[config.mk]
export PLATFORM = asap7
export DESIGN_NAME = spi_apb_bridge_flat
export DESIGN_NICKNAME = d
export VERILOG_FILES = /design/src/rtl/spi_apb_bridge_pkg.sv /design/src/rtl/spi_apb_bridge_if.sv /design/src/rtl/spi_apb_bridge_sync.sv /design/src/rtl/spi_apb_bridge.sv /design/src/flat_wrapper.sv
export SDC_FILE = /design/constraint.sdc
export NUM_CORES = 1
export LEC_CHECK = 0
export BUFFER_PORTS_ARGS = -buffer_cell BUFx3_ASAP7_75t_R
export CAP_MARGIN = 20
export CORE_ASPECT_RATIO = 2
export CORE_MARGIN = 1
export CORE_UTILIZATION = 40
export CORNER = WC
export DETAILED_ROUTE_END_ITERATION = 16
export GPL_ROUTABILITY_DRIVEN = 0
export GPL_TIMING_DRIVEN = 0
export PLACE_DENSITY = 0.64
export SKIP_LAST_GASP = 1
export SLEW_MARGIN = 0
export SYNTH_ARGS = -nofsm -noshare
export SYNTH_HDL_FRONTEND = slang
export SYNTH_SLANG_ARGS = --single-unit
[constraint.sdc]
# times in ps, capacitances in fF
create_clock -name PCLK -period 630 [get_ports PCLK]
set_clock_uncertainty 20 [all_clocks]
set_input_delay 31.5 -clock PCLK [delete_from_list [all_inputs] [get_ports PCLK]]
set_output_delay 31.5 -clock PCLK [all_outputs]
set_load 10 [all_outputs]
[src/rtl/spi_apb_bridge_pkg.sv]
// Shared definitions for the SPI-slave to APB-master bridge.
//   state_e       : bridge FSM state encoding
//   CMD_*         : field positions inside the command byte {W, A[6:0]}
//   STATUS_*      : bit positions inside the status byte shifted out during byte0
//   status_byte() : assembles the status byte from the last-access flags
package spi_apb_bridge_pkg;

    typedef enum logic [2:0] {
        StIdle,
        StCmd,
        StWdata,
        StSetup,
        StAccess,
        StRdata,
        StDrain
    } state_e;

    localparam int unsigned CMD_W_BIT    = 7;
    localparam int unsigned CMD_ADDR_MSB = 6;

    localparam int unsigned STATUS_UNDERRUN_BIT = 0;
    localparam int unsigned STATUS_PSLVERR_BIT  = 1;

    function automatic logic [7:0] status_byte(input logic pslverr, input logic underrun);
        logic [7:0] s;
        s                      = '0;
        s[STATUS_PSLVERR_BIT]  = pslverr;
        s[STATUS_UNDERRUN_BIT] = underrun;
        return s;
    endfunction

endpackage

[src/rtl/spi_apb_bridge_if.sv]
// Pin bundle of the bridge: board-side SPI pins, APB initiator signals and status flags.
//   master : bridge view (drives SPISDO/SPIOEN, the APB request signals, BUSY, ERR)
//   slave  : environment view (drives SPI pins from the external master, APB responses)
interface spi_apb_bridge_if #(
    parameter int unsigned APB_DWIDTH = 8
);
    logic                  SPISCLK;
    logic                  SPISS;
    logic                  SPISDI;
    logic                  SPISDO;
    logic                  SPIOEN;
    logic [6:0]            PADDR;
    logic                  PSEL;
    logic                  PENABLE;
    logic                  PWRITE;
    logic [APB_DWIDTH-1:0] PWDATA;
    logic [APB_DWIDTH-1:0] PRDATA;
    logic                  PREADY;
    logic                  PSLVERR;
    logic                  BUSY;
    logic                  ERR;

    modport master (
        input  SPISCLK, SPISS, SPISDI, PRDATA, PREADY, PSLVERR,
        output SPISDO, SPIOEN, PADDR, PSEL, PENABLE, PWRITE, PWDATA, BUSY, ERR
    );

    modport slave (
        output SPISCLK, SPISS, SPISDI, PRDATA, PREADY, PSLVERR,
        input  SPISDO, SPIOEN, PADDR, PSEL, PENABLE, PWRITE, PWDATA, BUSY, ERR
    );

endinterface

[src/rtl/spi_apb_bridge_sync.sv]
// Brings the asynchronous SPI pins into the PCLK domain and detects SCLK/SS edges.
//   clk_i, rst_i  : PCLK and synchronous active-high reset
//   sclk_i/ss_i/sdi_i : raw SPI pins
//   sclk_rise_o/sclk_fall_o : one-cycle pulses on synchronized SCLK edges
//   ss_fall_o/ss_rise_o     : one-cycle pulses on synchronized SS edges
//   ss_o, sdi_o             : synchronized levels, aligned with the edge pulses
module spi_apb_bridge_sync #(
    parameter int unsigned SYNC_STAGES = 2
) (
    input  logic clk_i,
    input  logic rst_i,
    input  logic sclk_i,
    input  logic ss_i,
    input  logic sdi_i,
    output logic sclk_rise_o,
    output logic sclk_fall_o,
    output logic ss_fall_o,
    output logic ss_rise_o,
    output logic ss_o,
    output logic sdi_o
);

    logic [SYNC_STAGES-1:0] sclk_sync;
    logic [SYNC_STAGES-1:0] ss_sync;
    logic [SYNC_STAGES-1:0] sdi_sync;
    logic                   sclk_prev;
    logic                   ss_prev;

    // SS resets to the deselected level so reset release never fakes a frame start.
    always_ff @(posedge clk_i) begin
        if (rst_i) begin
            sclk_sync <= '0;
            ss_sync   <= '1;
            sdi_sync  <= '0;
            sclk_prev <= 1'b0;
            ss_prev   <= 1'b1;
        end else begin
            sclk_sync <= {sclk_sync[SYNC_STAGES-2:0], sclk_i};
            ss_sync   <= {ss_sync[SYNC_STAGES-2:0], ss_i};
            sdi_sync  <= {sdi_sync[SYNC_STAGES-2:0], sdi_i};
            sclk_prev <= sclk_sync[SYNC_STAGES-1];
            ss_prev   <= ss_sync[SYNC_STAGES-1];
        end
    end

    assign sclk_rise_o = sclk_sync[SYNC_STAGES-1] & ~sclk_prev;
    assign sclk_fall_o = ~sclk_sync[SYNC_STAGES-1] & sclk_prev;
    assign ss_fall_o   = ~ss_sync[SYNC_STAGES-1] & ss_prev;
    assign ss_rise_o   = ss_sync[SYNC_STAGES-1] & ~ss_prev;
    assign ss_o        = ss_sync[SYNC_STAGES-1];
    // SDI comes off the same stage depth as SCLK, so it is stable when a rise is flagged.
    assign sdi_o       = sdi_sync[SYNC_STAGES-1];

endmodule

[src/rtl/spi_apb_bridge.sv]
// SPI-slave (mode 0) to APB-master bridge. Each SS frame carries one command byte {W, A[6:0]}
// followed by APB_DWIDTH/8 data bytes (written in, or read data shifted out MSB first), and
// produces exactly one APB access. All SPI pins are oversampled in PCLK.
//   PCLK, PRESET : sole clock, synchronous active-high reset
//   bus (master) : SPISCLK/SPISS/SPISDI in, SPISDO/SPIOEN out; APB PADDR/PSEL/PENABLE/PWRITE/
//                  PWDATA out, PRDATA/PREADY/PSLVERR in; BUSY (frame in progress), ERR (sticky)
module spi_apb_bridge
    import spi_apb_bridge_pkg::*;
#(
    parameter int unsigned APB_DWIDTH  = 8,
    parameter int unsigned SYNC_STAGES = 2
) (
    input logic              PCLK,
    input logic              PRESET,
    spi_apb_bridge_if.master bus
);

    localparam int unsigned FRAME_BITS = 8 + APB_DWIDTH;
    localparam int unsigned CNT_W      = $clog2(FRAME_BITS + 1);

    localparam logic [CNT_W-1:0] CMD_LAST   = CNT_W'(7);
    localparam logic [CNT_W-1:0] DATA_FIRST = CNT_W'(8);
    localparam logic [CNT_W-1:0] FRAME_LAST = CNT_W'(FRAME_BITS - 1);
    localparam logic [CNT_W-1:0] FRAME_END  = CNT_W'(FRAME_BITS);

    logic sclk_rise, sclk_fall, ss_fall, ss_rise, ss_level, sdi;

    spi_apb_bridge_sync #(
        .SYNC_STAGES (SYNC_STAGES)
    ) u_sync (
        .clk_i       (PCLK),
        .rst_i       (PRESET),
        .sclk_i      (bus.SPISCLK),
        .ss_i        (bus.SPISS),
        .sdi_i       (bus.SPISDI),
        .sclk_rise_o (sclk_rise),
        .sclk_fall_o (sclk_fall),
        .ss_fall_o   (ss_fall),
        .ss_rise_o   (ss_rise),
        .ss_o        (ss_level),
        .sdi_o       (sdi)
    );

    state_e                  state;
    logic [CNT_W-1:0]        bit_cnt;      // SCLK rises seen in this frame, saturating
    logic [6:0]              cmd_sr;       // holds A[6:0] once the command byte is complete
    logic [APB_DWIDTH-1:0]   wdata_sr;
    logic [7:0]              stat_sr;
    logic [APB_DWIDTH-1:0]   rdata_sr;
    logic                    frame_write;
    logic                    rdata_valid;
    logic                    underrun;
    logic                    last_pslverr;
    logic                    last_underrun;
    logic                    err;
    logic                    busy;
    logic                    spioen;
    logic                    sdo;
    logic                    psel;
    logic                    penable;
    logic                    pwrite;
    logic [6:0]              paddr;
    logic [APB_DWIDTH-1:0]   pwdata;

    logic [7:0] status;
    logic [7:0] cmd_byte;
    logic       access_done;
    logic       data_fall;
    logic       underrun_now;

    assign status      = status_byte(last_pslverr, last_underrun);
    assign cmd_byte    = {cmd_sr, sdi};
    assign access_done = (state == StAccess) && bus.PREADY;
    assign data_fall   = (state != StIdle) && sclk_fall &&
                         (bit_cnt >= DATA_FIRST) && (bit_cnt < FRAME_END);
    // First read-data bit is due but PRDATA has not been captured yet.
    assign underrun_now = data_fall && (bit_cnt == DATA_FIRST) && !frame_write && !rdata_valid;

    always_ff @(posedge PCLK) begin
        if (PRESET) begin
            state         <= StIdle;
            bit_cnt       <= '0;
            cmd_sr        <= '0;
            wdata_sr      <= '0;
            stat_sr       <= '0;
            rdata_sr      <= '0;
            frame_write   <= 1'b0;
            rdata_valid   <= 1'b0;
            underrun      <= 1'b0;
            last_pslverr  <= 1'b0;
            last_underrun <= 1'b0;
            err           <= 1'b0;
            busy          <= 1'b0;
            spioen        <= 1'b0;
            sdo           <= 1'b0;
            psel          <= 1'b0;
            penable       <= 1'b0;
            pwrite        <= 1'b0;
            paddr         <= '0;
            pwdata        <= '0;
        end else begin
            // Rises keep counting after the command so SDO knows where it is in the frame.
            if ((state != StIdle) && sclk_rise && (bit_cnt != FRAME_END)) begin
                bit_cnt <= bit_cnt + CNT_W'(1);
            end

            // Serial output, updated on SCLK falls.
            if (ss_rise) begin
                spioen <= 1'b0;
                sdo    <= 1'b0;
            end else if ((state != StIdle) && sclk_fall) begin
                if ((bit_cnt != '0) && (bit_cnt < DATA_FIRST)) begin
                    sdo     <= stat_sr[7];
                    stat_sr <= stat_sr << 1;
                end else if (data_fall) begin
                    if (frame_write) begin
                        sdo <= 1'b0;
                    end else if (underrun || underrun_now) begin
                        sdo <= 1'b1;
                    end else begin
                        sdo      <= rdata_sr[APB_DWIDTH-1];
                        rdata_sr <= rdata_sr << 1;
                    end
                end else if (bit_cnt >= FRAME_END) begin
                    sdo <= 1'b0;
                end
            end

            if (underrun_now) begin
                underrun <= 1'b1;
            end
            err <= err | underrun_now | (access_done & bus.PSLVERR);
            if (access_done) begin
                last_pslverr  <= bus.PSLVERR;
                last_underrun <= underrun | underrun_now;
            end else if (underrun_now) begin
                last_underrun <= 1'b1;
            end

            unique case (state)
                StIdle: begin
                    if (ss_fall) begin
                        state       <= StCmd;
                        busy        <= 1'b1;
                        spioen      <= 1'b1;
                        sdo         <= status[7];
                        stat_sr     <= status << 1;
                        bit_cnt     <= '0;
                        frame_write <= 1'b0;
                        rdata_valid <= 1'b0;
                        underrun    <= 1'b0;
                    end
                end
                StCmd: begin
                    if (ss_level) begin
                        state <= StIdle;
                        busy  <= 1'b0;
                    end else if (sclk_rise) begin
                        cmd_sr <= cmd_byte[6:0];
                        if (bit_cnt == CMD_LAST) begin
                            frame_write <= cmd_byte[CMD_W_BIT];
                            if (cmd_byte[CMD_W_BIT]) begin
                                state <= StWdata;
                            end else begin
                                state  <= StSetup;
                                paddr  <= cmd_byte[CMD_ADDR_MSB:0];
                                pwrite <= 1'b0;
                                psel   <= 1'b1;
                            end
                        end
                    end
                end
                StWdata: begin
                    // Abort drops the partial word; nothing reaches the APB side.
                    if (ss_level) begin
                        state <= StIdle;
                        busy  <= 1'b0;
                    end else if (sclk_rise) begin
                        wdata_sr <= {wdata_sr[APB_DWIDTH-2:0], sdi};
                        if (bit_cnt == FRAME_LAST) begin
                            state  <= StSetup;
                            pwdata <= {wdata_sr[APB_DWIDTH-2:0], sdi};
                            paddr  <= cmd_sr;
                            pwrite <= 1'b1;
                            psel   <= 1'b1;
                        end
                    end
                end
                StSetup: begin
                    penable <= 1'b1;
                    state   <= StAccess;
                end
                StAccess: begin
                    // Once started, the APB access always finishes regardless of SS.
                    if (bus.PREADY) begin
                        psel    <= 1'b0;
                        penable <= 1'b0;
                        if (frame_write) begin
                            state <= StDrain;
                        end else begin
                            rdata_sr    <= bus.PRDATA;
                            rdata_valid <= 1'b1;
                            state       <= StRdata;
                        end
                    end
                end
                StRdata: begin
                    if (ss_level) begin
                        state <= StIdle;
                        busy  <= 1'b0;
                    end else if (bit_cnt >= FRAME_END) begin
                        state <= StDrain;
                    end
                end
                StDrain: begin
                    if (ss_level) begin
                        state <= StIdle;
                        busy  <= 1'b0;
                    end
                end
                default: begin
                    state <= StIdle;
                    busy  <= 1'b0;
                end
            endcase
        end
    end

    assign bus.SPISDO  = sdo;
    assign bus.SPIOEN  = spioen;
    assign bus.PADDR   = paddr;
    assign bus.PSEL    = psel;
    assign bus.PENABLE = penable;
    assign bus.PWRITE  = pwrite;
    assign bus.PWDATA  = pwdata;
    assign bus.BUSY    = busy;
    assign bus.ERR     = err;

endmodule

[src/flat_wrapper.sv]
// flat-port wrapper written by rule: the top's interface ports become plain ports
module spi_apb_bridge_flat import spi_apb_bridge_pkg::*;
#(
    parameter int unsigned APB_DWIDTH  = 8,
    parameter int unsigned SYNC_STAGES = 2
)
  (PCLK, PRESET, bus_SPISCLK, bus_SPISS, bus_SPISDI, bus_PRDATA, bus_PREADY, bus_PSLVERR, bus_SPISDO, bus_SPIOEN, bus_PADDR, bus_PSEL, bus_PENABLE, bus_PWRITE, bus_PWDATA, bus_BUSY, bus_ERR);
  spi_apb_bridge_if #(.APB_DWIDTH(APB_DWIDTH)) bus_i ();
  input logic PCLK;
  input logic PRESET;
  input wire logic [$bits(bus_i.SPISCLK)-1:0] bus_SPISCLK;
  input wire logic [$bits(bus_i.SPISS)-1:0] bus_SPISS;
  input wire logic [$bits(bus_i.SPISDI)-1:0] bus_SPISDI;
  input wire logic [$bits(bus_i.PRDATA)-1:0] bus_PRDATA;
  input wire logic [$bits(bus_i.PREADY)-1:0] bus_PREADY;
  input wire logic [$bits(bus_i.PSLVERR)-1:0] bus_PSLVERR;
  output wire logic [$bits(bus_i.SPISDO)-1:0] bus_SPISDO;
  output wire logic [$bits(bus_i.SPIOEN)-1:0] bus_SPIOEN;
  output wire logic [$bits(bus_i.PADDR)-1:0] bus_PADDR;
  output wire logic [$bits(bus_i.PSEL)-1:0] bus_PSEL;
  output wire logic [$bits(bus_i.PENABLE)-1:0] bus_PENABLE;
  output wire logic [$bits(bus_i.PWRITE)-1:0] bus_PWRITE;
  output wire logic [$bits(bus_i.PWDATA)-1:0] bus_PWDATA;
  output wire logic [$bits(bus_i.BUSY)-1:0] bus_BUSY;
  output wire logic [$bits(bus_i.ERR)-1:0] bus_ERR;
  assign bus_i.SPISCLK = bus_SPISCLK;
  assign bus_i.SPISS = bus_SPISS;
  assign bus_i.SPISDI = bus_SPISDI;
  assign bus_i.PRDATA = bus_PRDATA;
  assign bus_i.PREADY = bus_PREADY;
  assign bus_i.PSLVERR = bus_PSLVERR;
  assign bus_SPISDO = bus_i.SPISDO;
  assign bus_SPIOEN = bus_i.SPIOEN;
  assign bus_PADDR = bus_i.PADDR;
  assign bus_PSEL = bus_i.PSEL;
  assign bus_PENABLE = bus_i.PENABLE;
  assign bus_PWRITE = bus_i.PWRITE;
  assign bus_PWDATA = bus_i.PWDATA;
  assign bus_BUSY = bus_i.BUSY;
  assign bus_ERR = bus_i.ERR;
  spi_apb_bridge #(.APB_DWIDTH(APB_DWIDTH), .SYNC_STAGES(SYNC_STAGES)) u_core (.PCLK(PCLK), .PRESET(PRESET), .bus(bus_i));
endmodule
==> results of run 1 <==
-- synthesized netlist by cell type, types with 8 or more instances --
library cell	count	share of area, %
OA211x2	30	6.3
AND3x1	16	2.5
OR3x1	28	4.4
AOI21x1	14	2.9
NAND3x1	9	2.6
AND4x1	12	2.2
OA21x2	9	1.7
OR2x2	8	1.3
NOR2x1	11	1.7
OR4x1	21	3.9
NAND2x1	32	5.0
INVx1	60	4.7
AO21x1	42	6.6
BUFx2	53	7.0
AND2x2	15	2.4
DFFHQNx1	73	38
-- state kept, by name, indices dropped and copies added (netlist names), 3 cells and up --
name / count
u_core.bit_cnt: 5
u_core.bus.PADDR: 7
u_core.bus.PWDATA: 8
u_core.cmd_sr: 7
u_core.rdata_sr: 8
u_core.stat_sr: 8
u_core.state: 3
u_core.wdata_sr: 7
-- kinds of logic (layout without fill, tap and decap cells) --
logic type | after synthesis | count (layout) | synth area share (%)
simple gates | 161 | 161 | 27.86
buf+inv | 114 | 196 | 11.89
compound gates | 109 | 109 | 21.63
flops | 73 | 73 | 38.33
xor+xnor | 1 | 1 | 0.2888
-- worst max path at each step --
stage,start,to,slack [ps],depth (start not counted)
after floorplan,u_core.state[2],u_core.rdata_sr[1],173,6
after global placement,u_core.bit_cnt[3],u_core.bus.PWDATA[0],134,6
after detailed placement,u_core.u_sync.ss_sync[1],u_core.stat_sr[3],134,6
after CTS,u_core.state[2],u_core.rdata_sr[2],116,7
after global routing,u_core.u_sync.ss_sync[1],u_core.stat_sr[3],103,6
final,u_core.state[2],u_core.rdata_sr[2],114,7
-- report_power, final --
group | total (uW) | switching (uW) | internal [uW]
Sequential | 109 | 0.803 | 108
Combinational | 16.2 | 8.32 | 7.15
Clock | 70.4 | 38.3 | 32.1
Total | 196 | 47.4 | 148
-- metrics by stage --
stage / utilization [%] / total power, uW / cell area (um2) / hold WS, ps
floorplan: - / 124.0 / 55.54 / 21.13
global placement: 45.68 / 127.6 / 62.15 / 46.16
detailed placement: 45.68 / 127.6 / 62.15 / 45.90
CTS: 48.51 / 196.7 / 66.00 / 0.6702
global route: 48.56 / 200.6 / 66.08 / 0.4228
finish: 48.56 / 196.0 / 66.08 / 2.555
-- layer usage --
layer	wire length, um	GRT usage, %	vias to the layer above
M1	-	-	1718
M6	0	0	0
M2	375	12.50	2221
M3	716	19.80	168
M7	0	0	-
M5	38	2.423	0
M4	47	1.489	47
-- timing repair --
item | CTS | global route
setup endpoints to repair | 0 | 0
hold buffers | 30 | 1
hold endpoints to repair | 17 | 1
-- cell type report --
| cell class | instances | area share, % |
|---|---|---|
| repair buffers | 66 | 8.054 |
| plain buffers | 54 | 6.024 |
| multi-input cells | 271 | 41.84 |
| clock buffers | 13 | 2.096 |
| clock inverters | 3 | 0.4192 |
| well taps | 122 | 5.384 |
| inverters | 60 | 3.972 |
| flip-flops and latches | 73 | 32.22 |
-- worst reg2reg max path, stage by stage (launching register included) --
cell	delay, ps
DFFHQNx1	82
BUFx4f	44
AND3x2	49
OR5x1	86
OR4x1	90
OR4x1	75
NAND3x1	26
BUFx2	30
==> flow_metrics.py, run 1 <==
metrics = {
    "finish": {
        "final_common_cell": "BUFx2",
        "area_delta_synth_final_pct": 18.98,
        "drive_above_1_share_pct": 37.41,
        "n_antenna_cell": 0,
        "regArea_um2": 21.29,
        "nets": 550,
        "fin_cells": 662,
        "final_cell_mix": "BUFx2 (86), DFFHQNx1 (73), INVx1 (60)",
        "n_fill_cell": 796,
        "multiInputGateArea_um2": 27.64,
    },
    "grt": {
        "grt_overflow_total": 0,
        "track_usage_pct": 7.627,
        "grt_max_degree": 13,
        "grt_pass1_wl_um": 1898,
        "grt_pass1_vias": 4122,
    },
    "placement": {
        "dpl.cell_count": 615,
        "dpl.hpwl_um": 916.1,
        "dp_slack_ps": 134.0,
        "io_buffers": 35,
    },
    "power_and_ir_drop": {
        "power_leakage_uw": 0.9261,
        "cellPowerDensity_nw_per_um2": 2966,
        "ir_worst_vdd_mv": 1.029,
    },
    "yosys": {
        "synth_area_per_cell_um2": 0.1213,
        "ys_ff_latch": 73,
        "syn-instance-count": 458,
        "yosysUniqueCellTypes": 29,
        "yosys_most_used_dff": "DFFHQNx1",
        "synth-async-reset-ratio_pct": 0,
        "syn_area_um2": 55.54,
        "ys_seq_area_share_pct": 38.33,
        "synth_warnings": 1,
        "syn_nets": 473,
    },
    "detailed_routing": {
        "drc": 0,
        "drtAntennaViolNets": 0,
        "num_vias": 4154,
        "routed_wl_um": 1178,
        "drt_first_pass_iters": 4,
        "drt_iter0_drc": 80,
        "viasPerCell": 6.275,
        "wl_per_cell_um": 1.779,
    },
    "clocking": {
        "cts_tree": "built",
        "cts_root_buf": "BUFx4",
        "cts_resized": 0,
        "clkLatencyLatePin_ps": 93,
        "numCtsBuffers": 9,
        "post-cts-setup-buffer-count": 0,
        "clockBufferDepth": 2,
        "cts_max_level": 3,
        "cts_sinks": 73,
        "clk_pin_slew_ps": 36,
    },
    "setup_path": {
        "r2r_start": "u_core.state[2]",
        "max_stage_delay_ps": 90,
        "cpMostUsedCell": "OR4x1",
        "slowest_stage": "OR4x1",
        "critPathKind": "flop to flop",
        "end_kind": "flop",
        "rrSetupSlack_ps": 114,
        "crit_family": "simple AND/OR/NAND/NOR gates",
        "cp-start-kind": "flop",
        "cp_cell_sequence": "BUFx4f -> AND3x2 -> OR5x1 -> OR4x1 -> OR4x1 -> NAND3x1 -> BUFx2",
        "reg2reg_depth": 7,
        "rr_endpoint": "u_core.rdata_sr[2]",
        "critPathBufInv": 2,
        "crit_fanout": 10,
        "critPathRequiredTime_ps": 685,
        "cp.arrival_ps": 571,
    },
    "die": {
        "row_count": 61,
        "die-area_um2": 192.8,
        "core_area_um2": 136.1,
        "io_pins": 37,
        "die_h_um": 18.66,
        "dieWidth_um": 10.33,
        "initial_core_util_pct": 40.81,
    },
    "timing": {
        "maxSlewViolCount": 0,
        "hold_viol_final": 0,
        "finalSetupViolCount": 0,
        "worst_pin_slew_ps": 124.9,
        "fin_setup_tns_ps": 0,
        "finalCriticalPeriod_ps": 516.4,
        "slew_headroom_pct": 60.96,
        "setup_slack_ps": 113.6,
        "post-route-period-util_pct": 81.97,
        "grt_setup_unrepaired": "false",
        "max_freq_ghz": 1.937,
    },
    "worst_hold_path": {
        "min_to": "u_core.rdata_sr[0]",
        "hold_path_class": "input port to flop",
        "hold_depth": 5,
        "hold_start": "bus_PRDATA[0]",
    },
    "job": {
        "max_cap_viol_count": 0,
    },
    "outcome": {
        "status": "complete, no violations",
    },
}
Note: power is estimated with default switching activity, not from simulation.
==> inputs of run 2 (changes only) <==
Settings changed: ABC_AREA from default to 1.
Clock period 630 ps to 507 ps, I/O delays scaled along.
==> flow_metrics.py, run 2 <==
metrics = {
    "setup_path": {
        "cp_cell_sequence": "NAND2x2 -> NOR2x2 -> AND2x4 -> INVx4 -> NOR2x2 -> BUFx6f -> NAND2x1 -> OA211x2 -> BUFx6f",
        "max_stage_delay_ps": 121,
        "critPathKind": "flop to flop",
        "critPathBufInv": 3,
        "cp-start-kind": "flop",
        "crit_fanout": 10,
        "cp.arrival_ps": 543,
        "end_kind": "flop",
        "crit_family": "simple AND/OR/NAND/NOR gates",
        "critPathRequiredTime_ps": 564,
        "slowest_stage": "DFFHQNx1",
    },
    "grt": {
        "grt_overflow_total": 0,
        "grt_pass1_wl_um": 1708,
        "grt_max_degree": 14,
        "track_usage_pct": 6.971,
        "grt_pass1_vias": 3799,
    },
    "power_and_ir_drop": {
        "cellPowerDensity_nw_per_um2": 3951,
        "ir_worst_vdd_mv": 1.528,
        "fin_total_pwr_uw": 263.1,
        "power_leakage_uw": 0.9151,
    },
    "yosys": {
        "ys_ff_latch": 73,
        "synth_commonest_cells": "DFFHQNx1 (73), INVx1 (64), NAND2x1 (46), NOR2x1 (46), AOI21x1 (43)",
        "ys_seq_area_share_pct": 38.53,
        "syn_area_um2": 55.24,
        "synth-async-reset-ratio_pct": 0,
        "syn_nets": 461,
        "synth_top_area_share_pct": 38.53,
        "synth_area_leaders": "DFFHQNx1 (39%), AOI21x1 (9.1%), NAND2x1 (7.3%)",
        "synth_area_per_cell_um2": 0.1239,
        "yosys_most_used_dff": "DFFHQNx1",
        "yosysMostFrequentCell": "DFFHQNx1",
        "yosysUniqueCellTypes": 28,
        "syn-instance-count": 446,
        "synth_warnings": 1,
        "synth_top_area_cell": "DFFHQNx1",
    },
    "detailed_routing": {
        "drt_iter0_drc": 36,
        "drtAntennaViolNets": 0,
        "num_vias": 3695,
        "drt_first_pass_iters": 3,
        "wl_per_cell_um": 1.585,
        "viasPerCell": 5.658,
        "drc": 0,
        "routed_wl_um": 1035,
    },
    "clocking": {
        "cts_tree": "built",
        "cts_root_buf": "BUFx4",
        "clk_pin_slew_ps": 39,
        "numCtsBuffers": 9,
        "cts_sinks": 73,
        "clockBufferDepth": 2,
        "clkLatencyLatePin_ps": 94,
        "cts_max_level": 3,
    },
    "finish": {
        "drive_above_1_share_pct": 34.84,
        "final_common_cell": "DFFHQNx1",
        "n_antenna_cell": 0,
        "nets": 541,
        "area_delta_synth_final_pct": 20.53,
        "final_cell_mix": "DFFHQNx1 (73), INVx1 (62), BUFx2 (56)",
        "n_fill_cell": 737,
        "fin_util_pct": 48.93,
        "fin_cells": 653,
    },
    "timing": {
        "slew_headroom_pct": 64.73,
        "finalSetupViolCount": 0,
        "finalCriticalPeriod_ps": 486.1,
        "grt_setup_unrepaired": "false",
        "hold_viol_final": 0,
        "worst_pin_slew_ps": 112.9,
        "post-route-period-util_pct": 95.87,
        "max_freq_ghz": 2.057,
        "maxSlewViolCount": 0,
    },
    "outcome": {
        "status": "complete, no violations",
    },
    "job": {
        "max_cap_viol_count": 0,
    },
    "placement": {
        "io_buffers": 36,
        "dpl.cell_count": 604,
        "dpl.hpwl_um": 810.9,
    },
    "die": {
        "dieWidth_um": 10.31,
        "row_count": 61,
        "core_area_um2": 136.1,
        "die-area_um2": 191.9,
        "initial_core_util_pct": 40.60,
        "io_pins": 37,
        "die_h_um": 18.62,
    },
    "worst_hold_path": {
        "hold_path_class": "input port to flop",
    },
}
==> run 2: per-layer routing <==
metal	GRT usage [%]	share of wire [%]	wire (um)
M7	0	0	0
M6	0	0	0
M5	2.637	3.4	35
M4	1.717	4.0	41
M3	17.38	59	610
M2	11.65	34	348
==> run 2: repair_timing <==
item | 4_1_cts | 5_1_grt
endpoints found under the setup margin | 5 | 17
pin swaps | 1 | 1
setup buffers | 0 | 0
hold buffers | 33 | 0
gates resized for setup | 0 | 2
endpoints found under the hold margin | 26 | 0
==> run 2: layout make-up <==
cell class | count | area, um2 | area share (%)
buffer | 30 | 2.624 | 3.941
multi-input combinational | 275 | 28.24 | 42.41
tap | 122 | 3.558 | 5.343
sequential | 73 | 21.29 | 31.97
timing repair buffer | 69 | 5.555 | 8.342
clock buffer | 12 | 1.633 | 2.452
clock inverter | 4 | 0.5686 | 0.8540
inverter | 68 | 3.120 | 4.686
==> run 2: through the flow <==
step | worst slack (ps) | hold WS, ps | setup TNS (ps) | cell area [um2]
2_1_floorplan | 51.53 | 16.34 | 0 | 55.24
3_3_place_gp | -1.167 | 40.35 | -1.564 | 61.95
3_5_place_dp | -2.772 | 40.27 | -7.506 | 61.95
4_1_cts | 0.9136 | 3.847 | 0 | 66.56
5_1_grt | 1.128 | 6.218 | 0 | 66.59
6_report | 20.93 | 4.601 | 0 | 66.59
==> run 2: worst min-delay path: stages <==
cell and delay, ps:
BUFx2 19, BUFx3 28, BUFx2 28, AO21x1 28, AOI21x1 15
==> run 2: cell families after synthesis <==
logic type	after synthesis	synth area share, %
flops	73	38.53
compound gates	120	23.70
simple gates	155	27.42
buf+inv	98	10.35
==> run 2: worst paths after layout <==
check	startpoint	end	slack [ps]	cells after the start
worst max-delay path	u_core.state[0]	u_core.bus.PWDATA[6]	21	9
worst min-delay path	bus_PREADY	u_core.bus.PSEL	5	5
worst max register to register	u_core.state[0]	u_core.bus.PWDATA[6]	21	9
worst min register to register	u_core.u_sync.ss_sync[0]	u_core.u_sync.ss_sync[1]	42	1
==> run 2: where the power goes <==
part           switching [uW]  leakage (uW)  internal [uW]  total (uW)
clock network            51.2        0.0357           51.9         103
logic                    12.9         0.692           10.2        23.7
registers               0.947         0.187            135         136
total                    65.0         0.915            197         263
==> inputs of run 3 (changes only) <==
Settings changed: ABC_AREA 1 to default.
==> flow_metrics.py, run 3 (synthesis gave the netlist of run 1 again) <==
metrics = {
    "die": {
        "die-area_um2": 192.8,
        "row_count": 61,
        "io_pins": 37,
        "core_area_um2": 136.1,
        "dieWidth_um": 10.33,
        "die_h_um": 18.66,
        "initial_core_util_pct": 40.81,
    },
    "timing": {
        "maxSlewViolCount": 0,
        "grt_setup_unrepaired": "true",
        "worst_pin_slew_ps": 108.6,
        "setup_slack_ps": 9.900,
        "hold_viol_final": 0,
        "post-route-period-util_pct": 98.05,
        "finalCriticalPeriod_ps": 497.1,
        "max_freq_ghz": 2.012,
        "finalSetupViolCount": 0,
        "slew_headroom_pct": 66.08,
    },
    "outcome": {
        "status": "complete, no violations",
    },
    "detailed_routing": {
        "drt_first_pass_iters": 4,
        "drtAntennaViolNets": 0,
        "wl_per_cell_um": 1.789,
        "num_vias": 4132,
        "drt_iter0_drc": 90,
        "viasPerCell": 6.242,
        "drc": 0,
        "routed_wl_um": 1184,
    },
    "power_and_ir_drop": {
        "seqPwrFrac_pct": 55.8,
        "p_clk_share_pct": 35.9,
        "switching_share_pct": 24.28,
        "fin_total_pwr_uw": 243.7,
        "power_leakage_uw": 0.9273,
        "power.internal_uw": 183.6,
        "power_frac_comb_pct": 8.3,
        "p_sw_uw": 59.16,
        "ir_worst_vdd_mv": 1.275,
        "cellPowerDensity_nw_per_um2": 3667,
    },
    "finish": {
        "final_common_cell": "BUFx2",
        "nets": 550,
        "drive_above_1_share_pct": 37.96,
        "final_cell_mix": "BUFx2 (86), DFFHQNx1 (73), INVx1 (60)",
        "regArea_um2": 21.29,
        "n_fill_cell": 797,
        "multiInputGateArea_um2": 28.01,
        "area_delta_synth_final_pct": 19.64,
        "n_antenna_cell": 0,
    },
    "clocking": {
        "cts_max_level": 3,
        "numCtsBuffers": 9,
        "clockBufferDepth": 2,
        "cts_root_buf": "BUFx4",
        "clkLatencyLatePin_ps": 94,
        "cts_tree": "built",
        "cts_sinks": 73,
        "clk_pin_slew_ps": 36,
    },
    "placement": {
        "io_buffers": 35,
        "dpl.hpwl_um": 916.1,
        "dp_slack_ps": 11.03,
    },
    "job": {
        "max_cap_viol_count": 0,
    },
    "worst_hold_path": {
        "hold_depth": 6,
        "hold_path_class": "input port to flop",
    },
    "grt": {
        "grt_max_degree": 13,
        "track_usage_pct": 7.641,
        "grt_pass1_vias": 4133,
        "grt_overflow_total": 0,
        "grt_pass1_wl_um": 1902,
    },
    "setup_path": {
        "critPathRequiredTime_ps": 557,
        "cp.arrival_ps": 547,
        "end_kind": "flop",
        "critPathKind": "flop to flop",
        "crit_fanout": 10,
        "reg2reg_depth": 8,
        "cp-start-kind": "flop",
    },
}
## run 3: final timing paths
kind / start / endpoint / slack [ps]
worst max-delay path: u_core.state[2] / u_core.rdata_sr[0] / 10
worst min-delay path: bus_PRDATA[6] / u_core.rdata_sr[6] / 11
worst max register to register: u_core.state[2] / u_core.rdata_sr[0] / 10
worst min register to register: u_core.u_sync.sclk_sync[0] / u_core.u_sync.sclk_sync[1] / 46
## run 3: power by group through the flow
stage	Combinational, uW	Sequential, uW	Clock [uW]
6_report	20.2	136	87.5
5_1_grt	21.1	136	92.3
4_1_cts	20.0	136	88.4
3_5_place_dp	16.9	141	0
3_3_place_gp	16.9	141	0
2_1_floorplan	12.6	141	0
## run 3: area by class of cell
type                            instances  area share (%)
Multi-Input combinational cell        271           42.15
Sequential cell                        73           32.04
Timing Repair Buffer                   66           8.010
Buffer                                 54           5.991
Inverter                               60           3.950
Clock inverter                          3          0.4169
Clock buffer                           13           2.085
Tap cell                              122           5.354
## run 3: metal layers
metal | up-vias | wire length, um | track usage [%]
M4 | 42 | 41 | 1.489
M3 | 144 | 723 | 19.82
M6 | 0 | 0 | 0
M2 | 2228 | 383 | 12.56
M1 | 1718 | - | -
M7 | - | 0 | 0
M5 | 0 | 36 | 2.423
## run 3: worst max-delay path, cell delays in order (launching register included)
cell,delay (ps)
DFFHQNx1,82
BUFx4f,44
INVx1,48
AND4x1,95
AND2x2,61
BUFx2,56
NAND2x1,19
BUFx2,32
AOI21x1,16
## run 3: timing repair
action / CTS / global route
endpoints found under the hold margin: 17 / 0
setup endpoints to repair: 0 / 14
hold buffers: 31 / 0
setup buffers: 0 / 0
gates resized for setup: 0 / 3
## run 3: stage by stage
stage	hold WS (ps)	setup TNS (ps)	area [um2]	cells	util (%)
CTS	8.942	0	66.08	662	48.56
finish	10.62	0	66.44	662	48.83
detailed placement	39.75	0	62.15	615	45.68
global route	6.861	-4.207	66.44	662	48.83
global placement	40.01	0	62.15	615	45.68
floorplan	14.98	0	55.54	458	-
